`config.mk`:
```
export PLATFORM = ihp-sg13g2
export DESIGN_NAME = bit_n_divider
export DESIGN_NICKNAME = d
export VERILOG_FILES = /design/src/rtl/bit_n_divider.sv
export SDC_FILE = /design/constraint.sdc
export NUM_CORES = 1
export LEC_CHECK = 0
export ABC_AREA = 1
export BUFFER_PORTS_ARGS = -buffer_cell sg13g2_buf_4
export CORE_MARGIN = 25
export CORE_UTILIZATION = 54
export DETAILED_ROUTE_END_ITERATION = 6
export GPL_TIMING_DRIVEN = 0
export PLACE_DENSITY = 0.9
export SLEW_MARGIN = 20
export SYNTH_ARGS = -nofsm -noshare
export SYNTH_HDL_FRONTEND = slang
export SYNTH_SLANG_ARGS = --single-unit
```
`constraint.sdc`:
```
create_clock -name clk_div -period 3 [get_ports clk_div]
set_input_delay 0.15 -clock clk_div [delete_from_list [all_inputs] [get_ports clk_div]]
set_output_delay 0.15 -clock clk_div [all_outputs]
set_load 0.005 [all_outputs]
```
`src/rtl/bit_n_divider.sv`:
```
// Programmable N-cycle divider with free-run and one-shot modes, a square-wave
// output and a scan-select index that advances once per wrap.
module bit_n_divider #(
  parameter int               WIDTH     = 10,
  parameter int               DIGITS    = 4,
  parameter int               SEL_W     = 2,
  parameter logic [WIDTH-1:0] RESET_DIV = {WIDTH{1'b1}}
) (
  input  logic             clk_div,
  input  logic             rst_div,
  input  logic             en_div,
  input  logic             div_load,
  input  logic [WIDTH-1:0] div_val,
  input  logic             mode_div,
  input  logic             start_div,
  output logic [WIDTH-1:0] count_div,
  output logic             tick_div,
  output logic             sq_div,
  output logic             msb_div,
  output logic [SEL_W-1:0] sel_div,
  output logic             busy_div
);

  typedef enum logic {
    ST_IDLE = 1'b0,
    ST_RUN  = 1'b1
  } state_t;

  localparam logic [SEL_W-1:0] SEL_LAST = SEL_W'(DIGITS - 1);

  state_t           state_q, state_d;
  logic [WIDTH-1:0] count_q, count_d;
  logic [WIDTH-1:0] term_q,  term_d;
  logic             tick_q,  tick_d;
  logic             sq_q,    sq_d;
  logic [SEL_W-1:0] sel_q,   sel_d;
  logic [SEL_W-1:0] sel_inc;

  // Scan index wraps at DIGITS-1 rather than at the natural power of two.
  always_comb begin
    if (sel_q == SEL_LAST) begin
      sel_inc = '0;
    end else begin
      sel_inc = sel_q + SEL_W'(1);
    end
  end

  // Next-state logic; a load always takes priority over counting.
  always_comb begin
    state_d = state_q;
    count_d = count_q;
    term_d  = term_q;
    tick_d  = 1'b0;
    sq_d    = sq_q;
    sel_d   = sel_q;
    if (div_load) begin
      term_d  = div_val;
      count_d = '0;
    end else if (en_div) begin
      case (state_q)
        ST_IDLE: begin
          count_d = '0;
          if (!mode_div || start_div) begin
            state_d = ST_RUN;
          end else begin
            state_d = ST_IDLE;
          end
        end
        ST_RUN: begin
          if (count_q == term_q) begin
            count_d = '0;
            tick_d  = 1'b1;
            sq_d    = ~sq_q;
            sel_d   = sel_inc;
            if (mode_div) begin
              state_d = ST_IDLE;
            end else begin
              state_d = ST_RUN;
            end
          end else begin
            count_d = count_q + WIDTH'(1);
          end
        end
        default: begin
          state_d = ST_IDLE;
          count_d = '0;
        end
      endcase
    end else begin
      tick_d = 1'b0;
    end
  end

  // State registers with synchronous reset.
  always_ff @(posedge clk_div) begin
    if (rst_div) begin
      state_q <= ST_IDLE;
      count_q <= '0;
      term_q  <= RESET_DIV;
      tick_q  <= 1'b0;
      sq_q    <= 1'b0;
      sel_q   <= '0;
    end else begin
      state_q <= state_d;
      count_q <= count_d;
      term_q  <= term_d;
      tick_q  <= tick_d;
      sq_q    <= sq_d;
      sel_q   <= sel_d;
    end
  end

  assign count_div = count_q;
  assign tick_div  = tick_q;
  assign sq_div    = sq_q;
  assign sel_div   = sel_q;
  assign msb_div   = count_q[WIDTH-1];
  assign busy_div  = (state_q == ST_RUN);

endmodule

```
# Word-level counts from Yosys, hierarchy flattened
# Index checks and enable logic that the tools add are counted.
[classes]
addsub = 2
n_eq_ne = 2
mux = 8
bitwise_logic = 4
n_reduce_logical = 6
[op_table]
columns = ["operator", "count"]
rows = [
  ["case mux 10 bit (2 select lines)", 1],
  ["adder 10 x 1 -> 10 bit (second input constant)", 1],
  ["== test 10 bit", 1],
  ["2-to-1 mux 10 bit", 1],
  ["2-to-1 mux 1 bit", 4],
  ["NOT 1 bit", 4],
  ["AND reduction 4 bit", 1],
  ["OR reduction 4 bit", 1],
  ["adder 2 x 1 -> 2 bit (second input constant)", 1],
  ["== test 2 bit (second input constant)", 1],
  ["2-to-1 mux 2 bit", 1],
  ["case mux 1 bit (2 select lines)", 1],
  ["AND reduction 2 bit", 1],
  ["OR reduction 2 bit", 1],
  ["zero test 1 bit", 1],
  ["logical OR 1 bit", 1],
]
[word_totals]
ff_bits = 25
in_bits = 16
output_inout_bits = 16
elab_cells = 28

# Logic depth before layout (Yosys ltp)
# Gate-level depths: netlist of run 1.
[logic_depth]
word_depth = 4
mapped_depth = 8
mapped_depth_nobuf = 8

# Worst setup path before layout of run 1
# Ideal clock, no wire load.
[synth_timing]
path_kind = "register to register"
start = "register count_q[0], in the netlist count_div[0]"
end = "register count_q[9], in the netlist count_div[9]"
setup_ps = 122
arrival_ps = 866
required_time_ps = 2878
path_slack_ps = 2011
path_stages_with_launch = 8
path_buffers = 0
synth_period_minus_slack_ps = 989
cell_sequence = "dfrbpq_1 nand3_1 nor2_2 nand3_1 nor2b_2 nand2_2 xor2_1 nor2_2"
[synth_via]
elab_chain_len = 3
elab_cells_between_ends = 4
cone_classes = "1 x add/sub; 1 x eq/ne; 2 x mux"
[synth_lines]
columns = ["element", "line", "rtl"]
rows = [
  ["start, declared", "32", "logic [WIDTH-1:0] count_q, count_d;"],
  ["start signal, assigned", "105", "count_q <= count_d;"],
  ["adder 10 x 1 -> 10 bit / == test 10 bit (equally long branches)", "81, 70", ""],
  ["2-to-1 mux 10 bit (*)", "70", "if (count_q == term_q) begin"],
  ["case mux 10 bit (2 select lines) (*)", "60", "case (state_q)"],
]
# Mark *: on every way between the ends. The rest lies on a longest branch, timed or not.
# A chain may end at the register's enable or synchronous reset.

# Final worst setup path of run 1
[layout_timing]
start = "register count_q[1], in the netlist count_div[1]"
end = "register count_q[5], in the netlist count_div[5]"
# The elaborated chain is that of the path after synthesis.

==> impl_metrics.csv, run 1 <==
group,metric,value,unit
clocking,clockBufferDepth,2,
critical_path,worst_path_max_delay_cell,"dfrbpq_1",
placement,place.gp.congestion,0.502,
floorplanning,dieArea,13300,um^2
sta,worst_slack,1.74,ns
detailed_routing,antenna_left,0,
clocking,clkLatencyLatePin,0.21,ns
sta,rsz0062_at_grt,"false",
pwr,p_int,505,uW
cells_and_area,nets,227,
sta,setup_tns,0,ns
sta,period_needed,1.26,ns
placement,port-buffer-count,31,
cells_and_area,drive_gt1_frac,0.203,
run,cap_violations,0,
grt,antenna_found_initial,0,
cells_and_area,antennaDiodeCount,0,
synthesis,yosysMostFrequentCell,"dfrbpq_1",
floorplanning,fp.dieW,115,um
critical_path,crit_path_start_kind,"flip-flop",
synthesis,synth.cell_area,2300,um^2
floorplanning,initial_utilization,0.587,
sta,clock.fmax,0.794,GHz
synthesis,yosysWarnings,1,
synthesis,ys_types,20,
critical_path,crit_required,3.09,ns
sta,tightestPinTransition,0.212,ns
pwr,p_clk_frac,0.175,
sta,slew_headroom,0.916,
critical_path,r2r_setup_slack,1.74,ns
sta,post-route-period-util,0.420,
critical_path,crit_chain,"xnor2_1, nand2_1, nor2_1, nand3_1, nand2_1, nand2_1, nand2_2, buf_1, nor2b_1",
grt,grt-ovfl-total,0,
detailed_routing,finalWirelength,4410,um
critical_path,cp_max_fo,8,
detailed_routing,via_per_inst,4.94,
critical_path,cpMostUsedCell,"nand2_1",
detailed_routing,wl_metal2,2540,um
synthesis,avgSynthCellArea,15.9,um^2
critical_path,path_buf_inv,1,
detailed_routing,dr.first_iter.drc_count,51,
run_status,outcome,"finished clean",
critical_path,cp_slowest_stage_delay,0.25,ns
detailed_routing,wire_per_inst,20.8,um
sta,setup_viol,0,
synthesis,synth_top_area_cell,"dfrbpq_1",
synthesis,yosys_most_used_dff,"dfrbpq_1",
synthesis,ys_seq_elements,25,
worst_hold_path,hp-class,"in2reg",
clocking,numCtsBuffers,5,
grt,grt_first_pass_wirelength,7250,um
floorplanning,taps,0,
pwr,p_leak,0.0757,uW
synthesis,synth_common_cells,"dfrbpq_1, inv_1, nor2_1",
grt,grt_max_degree,9,
pwr,seq_power_share,0.752,
detailed_routing,vias,1047,
clocking,cts_root_buf,"buf_2",
cells_and_area,syn_to_final_growth,31.1,%
grt,grt_pass1_vias,1166,
clocking,postCtsSetupRepairBufs,0,
critical_path,crit_type,"reg2reg",
sta,fin_worst_skew,0.00800,ns
detailed_routing,drcViolationCount,0,
critical_path,cp_top_family,"simple AND/OR/NAND/NOR gates",
floorplanning,die_y,115,um
pwr,p_total,602,uW
critical_path,critPathCaptureType,"flip-flop",
synthesis,syn_inst,145,
pwr,p_per_area,200,nW/um^2
sta,finalMaxSlewViolations,0,
synthesis,ys_seq_area_frac,0.532,
detailed_routing,wl_metal4,137,um
floorplanning,coreArea,3920,um^2
placement,hpwl,3730,um
floorplanning,num_rows,16,
clocking,path_clk_slew,0.08,ns
pwr,p_switching,96.9,uW
detailed_routing,first_pass_iters,4,
pwr,swShare,0.161,
detailed_routing,wl_metal3,1740,um
grt,gr-usage-all-layers,0.0490,
pwr,p_comb_frac,0.072,
clocking,cts_tree,"done",
synthesis,synth_area_leaders,"dfrbpq_1, xnor2_1, nor2_1",
pwr,peakVddDrop,0.00142,V
clocking,cts_resized,0,
placement,dp_slack,1.76,ns
critical_path,arrival,1.35,ns
sta,hold_violations,0,
clocking,clock_sinks,25,
clocking,hold_buffers,0,
clocking,cts_htree_levels,2,
sta,drv_fanout,0,
floorplanning,io-pin-count,32,
synthesis,synth_top_area_frac,0.532,
sta,whs,0.129,ns
[flip-flops by register name (all words and copies together), names as in the netlist]
name / cells
count_div: 10
term_q: 10
sel_div: 2
busy_div: 1
sq_div: 1
tick_div: 1
[layer usage]
| layer | vias to the layer above | share of wire | global-route usage |
|---|---|---|---|
| Metal1 | 584 | - | - |
| Metal5 | - | 0 | 0 |
| Metal2 | 435 | 0.57 | 0.130 |
| Metal4 | 0 | 0.031 | 0.00238 |
| Metal3 | 28 | 0.39 | 0.0710 |
[stage by stage]
step                      area, um^2  utilization  cells
after floorplan                 2470            -    169
after global placement          2920        0.746    200
after detailed placement        2950        0.754    204
after CTS                       3020        0.769    212
after global routing            3020        0.769    212
final                           3020        0.769    212
[area by class of cell]
type,count,area [um^2]
repair buffers,35,479
clock inverters,3,16.3
multi-input cells,95,931
tie cells,25,181
plain buffers,4,29.0
flip-flops and latches,25,1220
inverters,20,109
fillers,170,904
clock buffers,5,45.4
[worst min-delay path: stages]
cell and delay, ns:
buf_4 0.07, a21oi_1 0.05, o21ai_1 0.04
[power groups by stage]
stage	combinational, uW	clock [uW]	sequential (uW)
after global placement	39.9	0	461
final	43.6	106	453
after detailed placement	42.8	0	461
after floorplan	22.0	0	460
after CTS	43.0	109	452
after global routing	49.5	122	452
[cells by family (layout without fill, tap and decap cells)]
family | Yosys count | in the layout | synth area share
AO/OA/AOI/OAI | 26 | 26 | 0.103
XOR/XNOR | 18 | 18 | 0.114
flip-flops | 25 | 25 | 0.532
buffers and inverters | 24 | 67 | 0.0599
AND/OR/NAND/NOR | 51 | 51 | 0.188
other | 1 | 25 | 0.00315
[placed cells by master (no fill, tap or decap), types with 8 or more instances in the layout]
| master | instances |
|---|---|
| xnor2_1 | 14 |
| inv_1 | 23 |
| o21ai_1 | 11 |
| nor2_1 | 18 |
| buf_4 | 31 |
| nand2_1 | 16 |
| buf_1 | 8 |
| dfrbpq_1 | 25 |
| a21oi_1 | 14 |
| tiehi | 25 |
[path summary, 6_finish.rpt]
check / start / end / cells past startpoint
setup / recovery: count_div[1]$_SDFFE_PP0P_ / count_div[5]$_SDFFE_PP0P_ / 9
hold / removal: rst_div / term_q[3]$_SDFFE_PP1P_ / 3
setup reg to reg: count_div[1]$_SDFFE_PP0P_ / count_div[5]$_SDFFE_PP0P_ / 9
hold reg to reg: term_q[8]$_SDFFE_PP1P_ / term_q[8]$_SDFFE_PP1P_ / 2
Power figures use the tool's default switching activity.
==> run 2: changes to the inputs <==
--- a/config.mk
+++ b/config.mk
@@ -8,10 +8,10 @@
 export ABC_AREA = 1
 export BUFFER_PORTS_ARGS = -buffer_cell sg13g2_buf_4
 export CORE_MARGIN = 25
-export CORE_UTILIZATION = 54
+export CORE_UTILIZATION = 53
 export DETAILED_ROUTE_END_ITERATION = 6
 export GPL_TIMING_DRIVEN = 0
-export PLACE_DENSITY = 0.9
+export PLACE_DENSITY = 0.89
 export SLEW_MARGIN = 20
 export SYNTH_ARGS = -nofsm -noshare
 export SYNTH_HDL_FRONTEND = slang
==> constraint.sdc (replaced) <==
create_clock -name clk_div -period 1.31 [get_ports clk_div]
set_input_delay 0.0655 -clock clk_div [delete_from_list [all_inputs] [get_ports clk_div]]
set_output_delay 0.0655 -clock clk_div [all_outputs]
set_load 0.005 [all_outputs]
==> run 2 against run 1 <==
Net effect:
- cell count did not move
- total power rose by 130%
- hold slack worse by 0.085 ns
- combinational power increased by 130%
- clock skew down 0.0043 ns
- final area up 0.12%
- clock power grew 140%
- critical endpoint unchanged
==> impl_metrics.csv, run 2 (synthesis gave the netlist of run 1 again) <==
group,metric,value,unit
critical_path,critPathCaptureType,"flip-flop",
detailed_routing,vias,1084,
critical_path,crit_type,"reg2reg",
grt,gr-usage-all-layers,0.0514,
critical_path,rr_startpoint,"count_div[1]$_SDFFE_PP0P_",
grt,grt-ovfl-total,0,
floorplanning,taps,0,
critical_path,reg2reg_depth,9,
placement,place.gp.congestion,0.469,
critical_path,critPathLaunch,"count_div[1]$_SDFFE_PP0P_",
sta,setup_tns,0,ns
pwr,p_per_area,460,nW/um^2
critical_path,rr_endpoint,"count_div[5]$_SDFFE_PP0P_",
placement,dp_slack,0.0676,ns
critical_path,crit_required,1.41,ns
clocking,clkLatencyLatePin,0.21,ns
sta,hold_violations,0,
pwr,swShare,0.168,
pwr,p_comb_frac,0.073,
sta,whs,0.0447,ns
sta,clock.fmax,0.847,GHz
detailed_routing,via_per_inst,5.11,
floorplanning,dieArea,13400,um^2
sta,rsz0062_at_grt,"false",
clocking,cts_root_buf,"buf_2",
pwr,seq_power_share,0.746,
critical_path,endpoint,"count_div[5]$_SDFFE_PP0P_",
pwr,p_int,1160,uW
critical_path,r2r_setup_slack,0.13,ns
cells_and_area,antennaDiodeCount,0,
sta,tightestPinTransition,0.209,ns
floorplanning,initial_utilization,0.548,
pwr,p_leak,0.0901,uW
clocking,cts_tree,"done",
sta,drv_fanout,0,
worst_hold_path,hp-class,"in2reg",
placement,dp_cells,204,
detailed_routing,drcViolationCount,0,
sta,period_needed,1.18,ns
critical_path,cp_max_fo,8,
cells_and_area,mostFrequentLayoutCell,"buf_4",
sta,finalMaxSlewViolations,0,
run,cap_violations,0,
grt,antenna_found_initial,0,
pwr,p_clk_frac,0.182,
floorplanning,die_y,116,um
grt,grt_pass1_vias,1068,
detailed_routing,dr.first_iter.drc_count,102,
clocking,path_clk_slew,0.08,ns
placement,hpwl,3810,um
run_status,outcome,"finished clean",
detailed_routing,wire_per_inst,22.0,um
sta,worst_slack,0.129,ns
floorplanning,coreArea,4190,um^2
worst_hold_path,whs_path_depth,3,
sta,post-route-period-util,0.902,
critical_path,arrival,1.28,ns
detailed_routing,finalWirelength,4670,um
pwr,p_switching,233,uW
floorplanning,num_rows,17,
clocking,cts_resized,0,
critical_path,crit_path_start_kind,"flip-flop",
clocking,postCtsSetupRepairBufs,0,
cells_and_area,mostFrequentLayoutCells,"buf_4, tiehi, dfrbpq_1, inv_1, nor2_1",
sta,setup_viol,0,
cells_and_area,nets,227,
sta,slew_headroom,0.917,
clocking,hold_buffers,0,
pwr,peakVddDrop,0.00324,V
clocking,clockBufferDepth,2,
sta,fin_worst_skew,0.00368,ns
detailed_routing,first_pass_iters,4,
cells_and_area,drive_gt1_frac,0.212,
floorplanning,fp.dieW,116,um
grt,grt_max_degree,9,
cells_and_area,syn_to_final_growth,31.2,%
placement,port-buffer-count,31,
cells_and_area,instances_no_fill,212,
clocking,clock_sinks,25,
detailed_routing,antenna_left,0,
floorplanning,io-pin-count,32,
clocking,numCtsBuffers,5,
clocking,cts_htree_levels,2,
grt,grt_first_pass_wirelength,7450,um
run 2: power groups by stage:
stage	clock network [uW]	logic [uW]	registers (uW)
floorplan	0	50.5	1050
global placement	0	91.6	1060
detailed placement	0	98.5	1060
CTS	263	99.5	1030
global route	299	114	1030
finish	252	101	1040
run 2: per-stage QoR:
| stage | total power (uW) | util | area, um^2 |
|---|---|---|---|
| after floorplan | 1100 | - | 2470 |
| after global placement | 1150 | 0.697 | 2920 |
| after detailed placement | 1160 | 0.704 | 2950 |
| after CTS | 1400 | 0.719 | 3020 |
| after global routing | 1450 | 0.720 | 3020 |
| final | 1390 | 0.720 | 3020 |
run 2: how the worst min path moves through the flow:
stage               startpoint                     end  slack [ns]
finish                 rst_div  term_q[3]$_SDFFE_PP1P_        0.04
floorplan              rst_div  term_q[1]$_SDFFE_PP1P_        0.17
detailed placement     rst_div  term_q[1]$_SDFFE_PP1P_        0.27
global placement       rst_div  term_q[1]$_SDFFE_PP1P_        0.27
CTS                    rst_div  term_q[1]$_SDFFE_PP1P_        0.03
global route           rst_div  term_q[2]$_SDFFE_PP1P_        0.02
run 2: area by class of cell:
type / count / area (um^2)
flip-flops and latches: 25 / 1230
multi-input cells: 95 / 931
plain buffers: 4 / 29.0
inverters: 20 / 109
clock inverters: 3 / 16.3
fillers: 203 / 1180
tie cells: 25 / 181
repair buffers: 35 / 481
clock buffers: 5 / 45.4
run 2: layer usage:
metal	routed length (um)	GRT usage
Metal5	0	0
Metal4	276	0.00170
Metal3	1700	0.0697
Metal2	2690	0.143
run 2: worst max-delay path, stage by stage, from the launching register on:
cell	delay [ns]
dfrbpq_1	0.26
xnor2_1	0.12
nand2_1	0.07
nor2_1	0.12
nand3_1	0.11
nand2_1	0.07
nand2_1	0.06
nand2_2	0.06
buf_2	0.14
nor2b_1	0.07
==> run 3: changes to the inputs <==
--- a/config.mk
+++ b/config.mk
@@ -7,7 +7,6 @@
 export LEC_CHECK = 0
 export ABC_AREA = 1
 export BUFFER_PORTS_ARGS = -buffer_cell sg13g2_buf_4
-export CORE_MARGIN = 25
 export CORE_UTILIZATION = 53
 export DETAILED_ROUTE_END_ITERATION = 6
 export GPL_TIMING_DRIVEN = 0
==> constraint.sdc (replaced) <==
create_clock -name clk_div -period 1.2 [get_ports clk_div]
set_input_delay 0.06 -clock clk_div [delete_from_list [all_inputs] [get_ports clk_div]]
set_output_delay 0.06 -clock clk_div [all_outputs]
set_load 0.005 [all_outputs]
==> run 3 against run 2 <==
Net effect:
- final area is 3.1% higher
- sequential share of layout area decreased by 0.82 points
- clock skew grew 0.0013 ns
- maximum frequency up 5.6%
- register-to-register slack worse by 0.05 ns
- count of clock-buffer cells in the layout did not move
- die area decreased by 24%
- utilization grew 2.2 points
- worst setup slack lost 0.047 ns
- clock power is 4% higher
- flip-flop and latch count unchanged
- highest routed layer unchanged
==> impl_metrics.csv, run 3 (synthesis gave the netlist of run 1 again) <==
group,metric,value,unit
detailed_routing,wl_metal4,146,um
sta,clock.fmax,0.894,GHz
grt,antenna_found_initial,0,
critical_path,crit_type,"reg2reg",
run,cap_violations,0,
floorplanning,taps,0,
sta,hold_violations,0,
clocking,cts_root_buf,"buf_2",
grt,busiest_layer,"Metal2",
detailed_routing,vias,1094,
cells_and_area,syn_to_final_growth,35.3,%
critical_path,crit_chain,"nand3_1, nor2_2, nand3_1, nor2b_2, nand2_2, xor2_1, nor2_2",
detailed_routing,finalWirelength,4600,um
sta,worst_slack,0.0818,ns
grt,grt-ovfl-total,0,
detailed_routing,via_per_inst,4.97,
clocking,clockBufferDepth,2,
floorplanning,initial_utilization,0.548,
floorplanning,num_rows,17,
placement,port-buffer-count,31,
cells_and_area,nets,235,
placement,place.gp.congestion,0.490,
detailed_routing,wire_per_inst,20.9,um
pwr,p_leak,0.0908,uW
pwr,p_per_area,485,nW/um^2
pwr,peakVddDrop,0.00367,V
critical_path,cp_max_fo,6,
sta,fin_worst_skew,0.00499,ns
cells_and_area,final_util,0.742,
floorplanning,dieArea,10200,um^2
cells_and_area,n_fill_cell,174,
critical_path,crit_path_start_kind,"flip-flop",
detailed_routing,antenna_left,0,
cells_and_area,antennaDiodeCount,0,
sta,period_needed,1.12,ns
sta,finalMaxSlewViolations,0,
grt,grt_pass1_vias,1101,
clocking,clkLatencyLatePin,0.20,ns
critical_path,cp_slowest_stage_delay,0.23,ns
floorplanning,fp.dieW,101,um
placement,hpwl,3570,um
grt,metal3_usage,0.0872,
run_status,outcome,"finished clean",
clocking,clock_sinks,25,
worst_hold_path,hp-class,"in2reg",
sta,drv_fanout,0,
critical_path,critPathCaptureType,"flip-flop",
grt,grt_max_degree,9,
critical_path,arrival,1.20,ns
detailed_routing,drcViolationCount,0,
critical_path,worst_path_max_delay_cell,"dfrbpq_2",
floorplanning,die_y,101,um
sta,post-route-period-util,0.932,
clocking,cts_htree_levels,2,
grt,grt_first_pass_wirelength,7270,um
detailed_routing,wl_metal3,1720,um
floorplanning,coreArea,4190,um^2
placement,dp_slack,-0.0558,ns
grt,use_metal2,0.184,
critical_path,crit_required,1.29,ns
detailed_routing,wl_metal2,2740,um
floorplanning,io-pin-count,32,
sta,tightestPinTransition,0.184,ns
detailed_routing,dr.first_iter.drc_count,70,
clocking,hold_buffers,0,
grt,gr-usage-all-layers,0.0645,
grt,grt_util_metal4,0.00143,
sta,slew_headroom,0.927,
clocking,numCtsBuffers,5,
cells_and_area,mostFrequentLayoutCell,"buf_4",
clocking,path_clk_slew,0.07,ns
cells_and_area,drive_gt1_frac,0.255,
clocking,cts_tree,"done",
cells_and_area,mostFrequentLayoutCells,"buf_4, tiehi, inv_1, nor2_1, dfrbpq_1",
sta,setup_viol,0,
detailed_routing,first_pass_iters,4,
sta,rsz0062_at_grt,"false",
pwr,p_total,1510,uW
## run 3: changes by cell type in the layout (fill, tap and decap cells not counted), sizes merged
cell  before  now
buf       44   52
## run 3: metrics by stage
step	std cells	TNS, ns	area (um^2)	hold WS (ns)
3_3_place_gp	200	0	2920	0.258
4_1_cts	212	0	3020	0.0412
2_1_floorplan	169	0	2470	0.168
5_1_grt	220	0	3110	0.0330
3_5_place_dp	204	-0.386	2950	0.264
6_report	220	0	3110	0.0501
## run 3: layout make-up
type                            instances  area [um^2]  share of cell area
Buffer                                  4         29.0             0.00932
Clock buffer                            5         45.4              0.0146
Clock inverter                          3         16.3             0.00524
Inverter                               20          109              0.0350
Multi-Input combinational cell         95          942               0.302
Sequential cell                        25         1240               0.398
Tie cell                               25          181              0.0583
Timing Repair Buffer                   43          552               0.177
## run 3: what timing repair did
item	CTS	global route
setup endpoints to repair	8	10
gates resized for setup	3	10
cloned	0	0
pin swaps	0	2
setup buffers	0	8
## run 3: worst max-delay path: cells and delay by family, from the launching register on
kind             cells  cell delay (ns)
AND/OR/NAND/NOR      6             0.67
flip-flops           1             0.23
XOR/XNOR             1             0.11
## run 3: path summary, 6_finish.rpt
check	startpoint	slack, ns	cells past startpoint	endpoint
worst min register to register	term_q[7]$_SDFFE_PP1P_	0.31	2	term_q[7]$_SDFFE_PP1P_
worst max register to register	count_div[2]$_SDFFE_PP0P_	0.08	7	count_div[9]$_SDFFE_PP0P_
worst max-delay path	count_div[2]$_SDFFE_PP0P_	0.08	7	count_div[9]$_SDFFE_PP0P_
worst min-delay path	rst_div	0.05	3	term_q[3]$_SDFFE_PP1P_
## run 3: report_power, final
part	internal, uW	switching [uW]	total, uW
logic	54.3	61.5	116
registers	1120	11.9	1130
clock network	91.4	172	263
## run 3: per-layer routing
| metal | up-vias | share of wire |
|---|---|---|
| Metal2 | 466 | 0.59 |
| Metal3 | 29 | 0.37 |
| Metal4 | 0 | 0.032 |
| Metal1 | 599 | - |
| Metal5 | - | 0 |
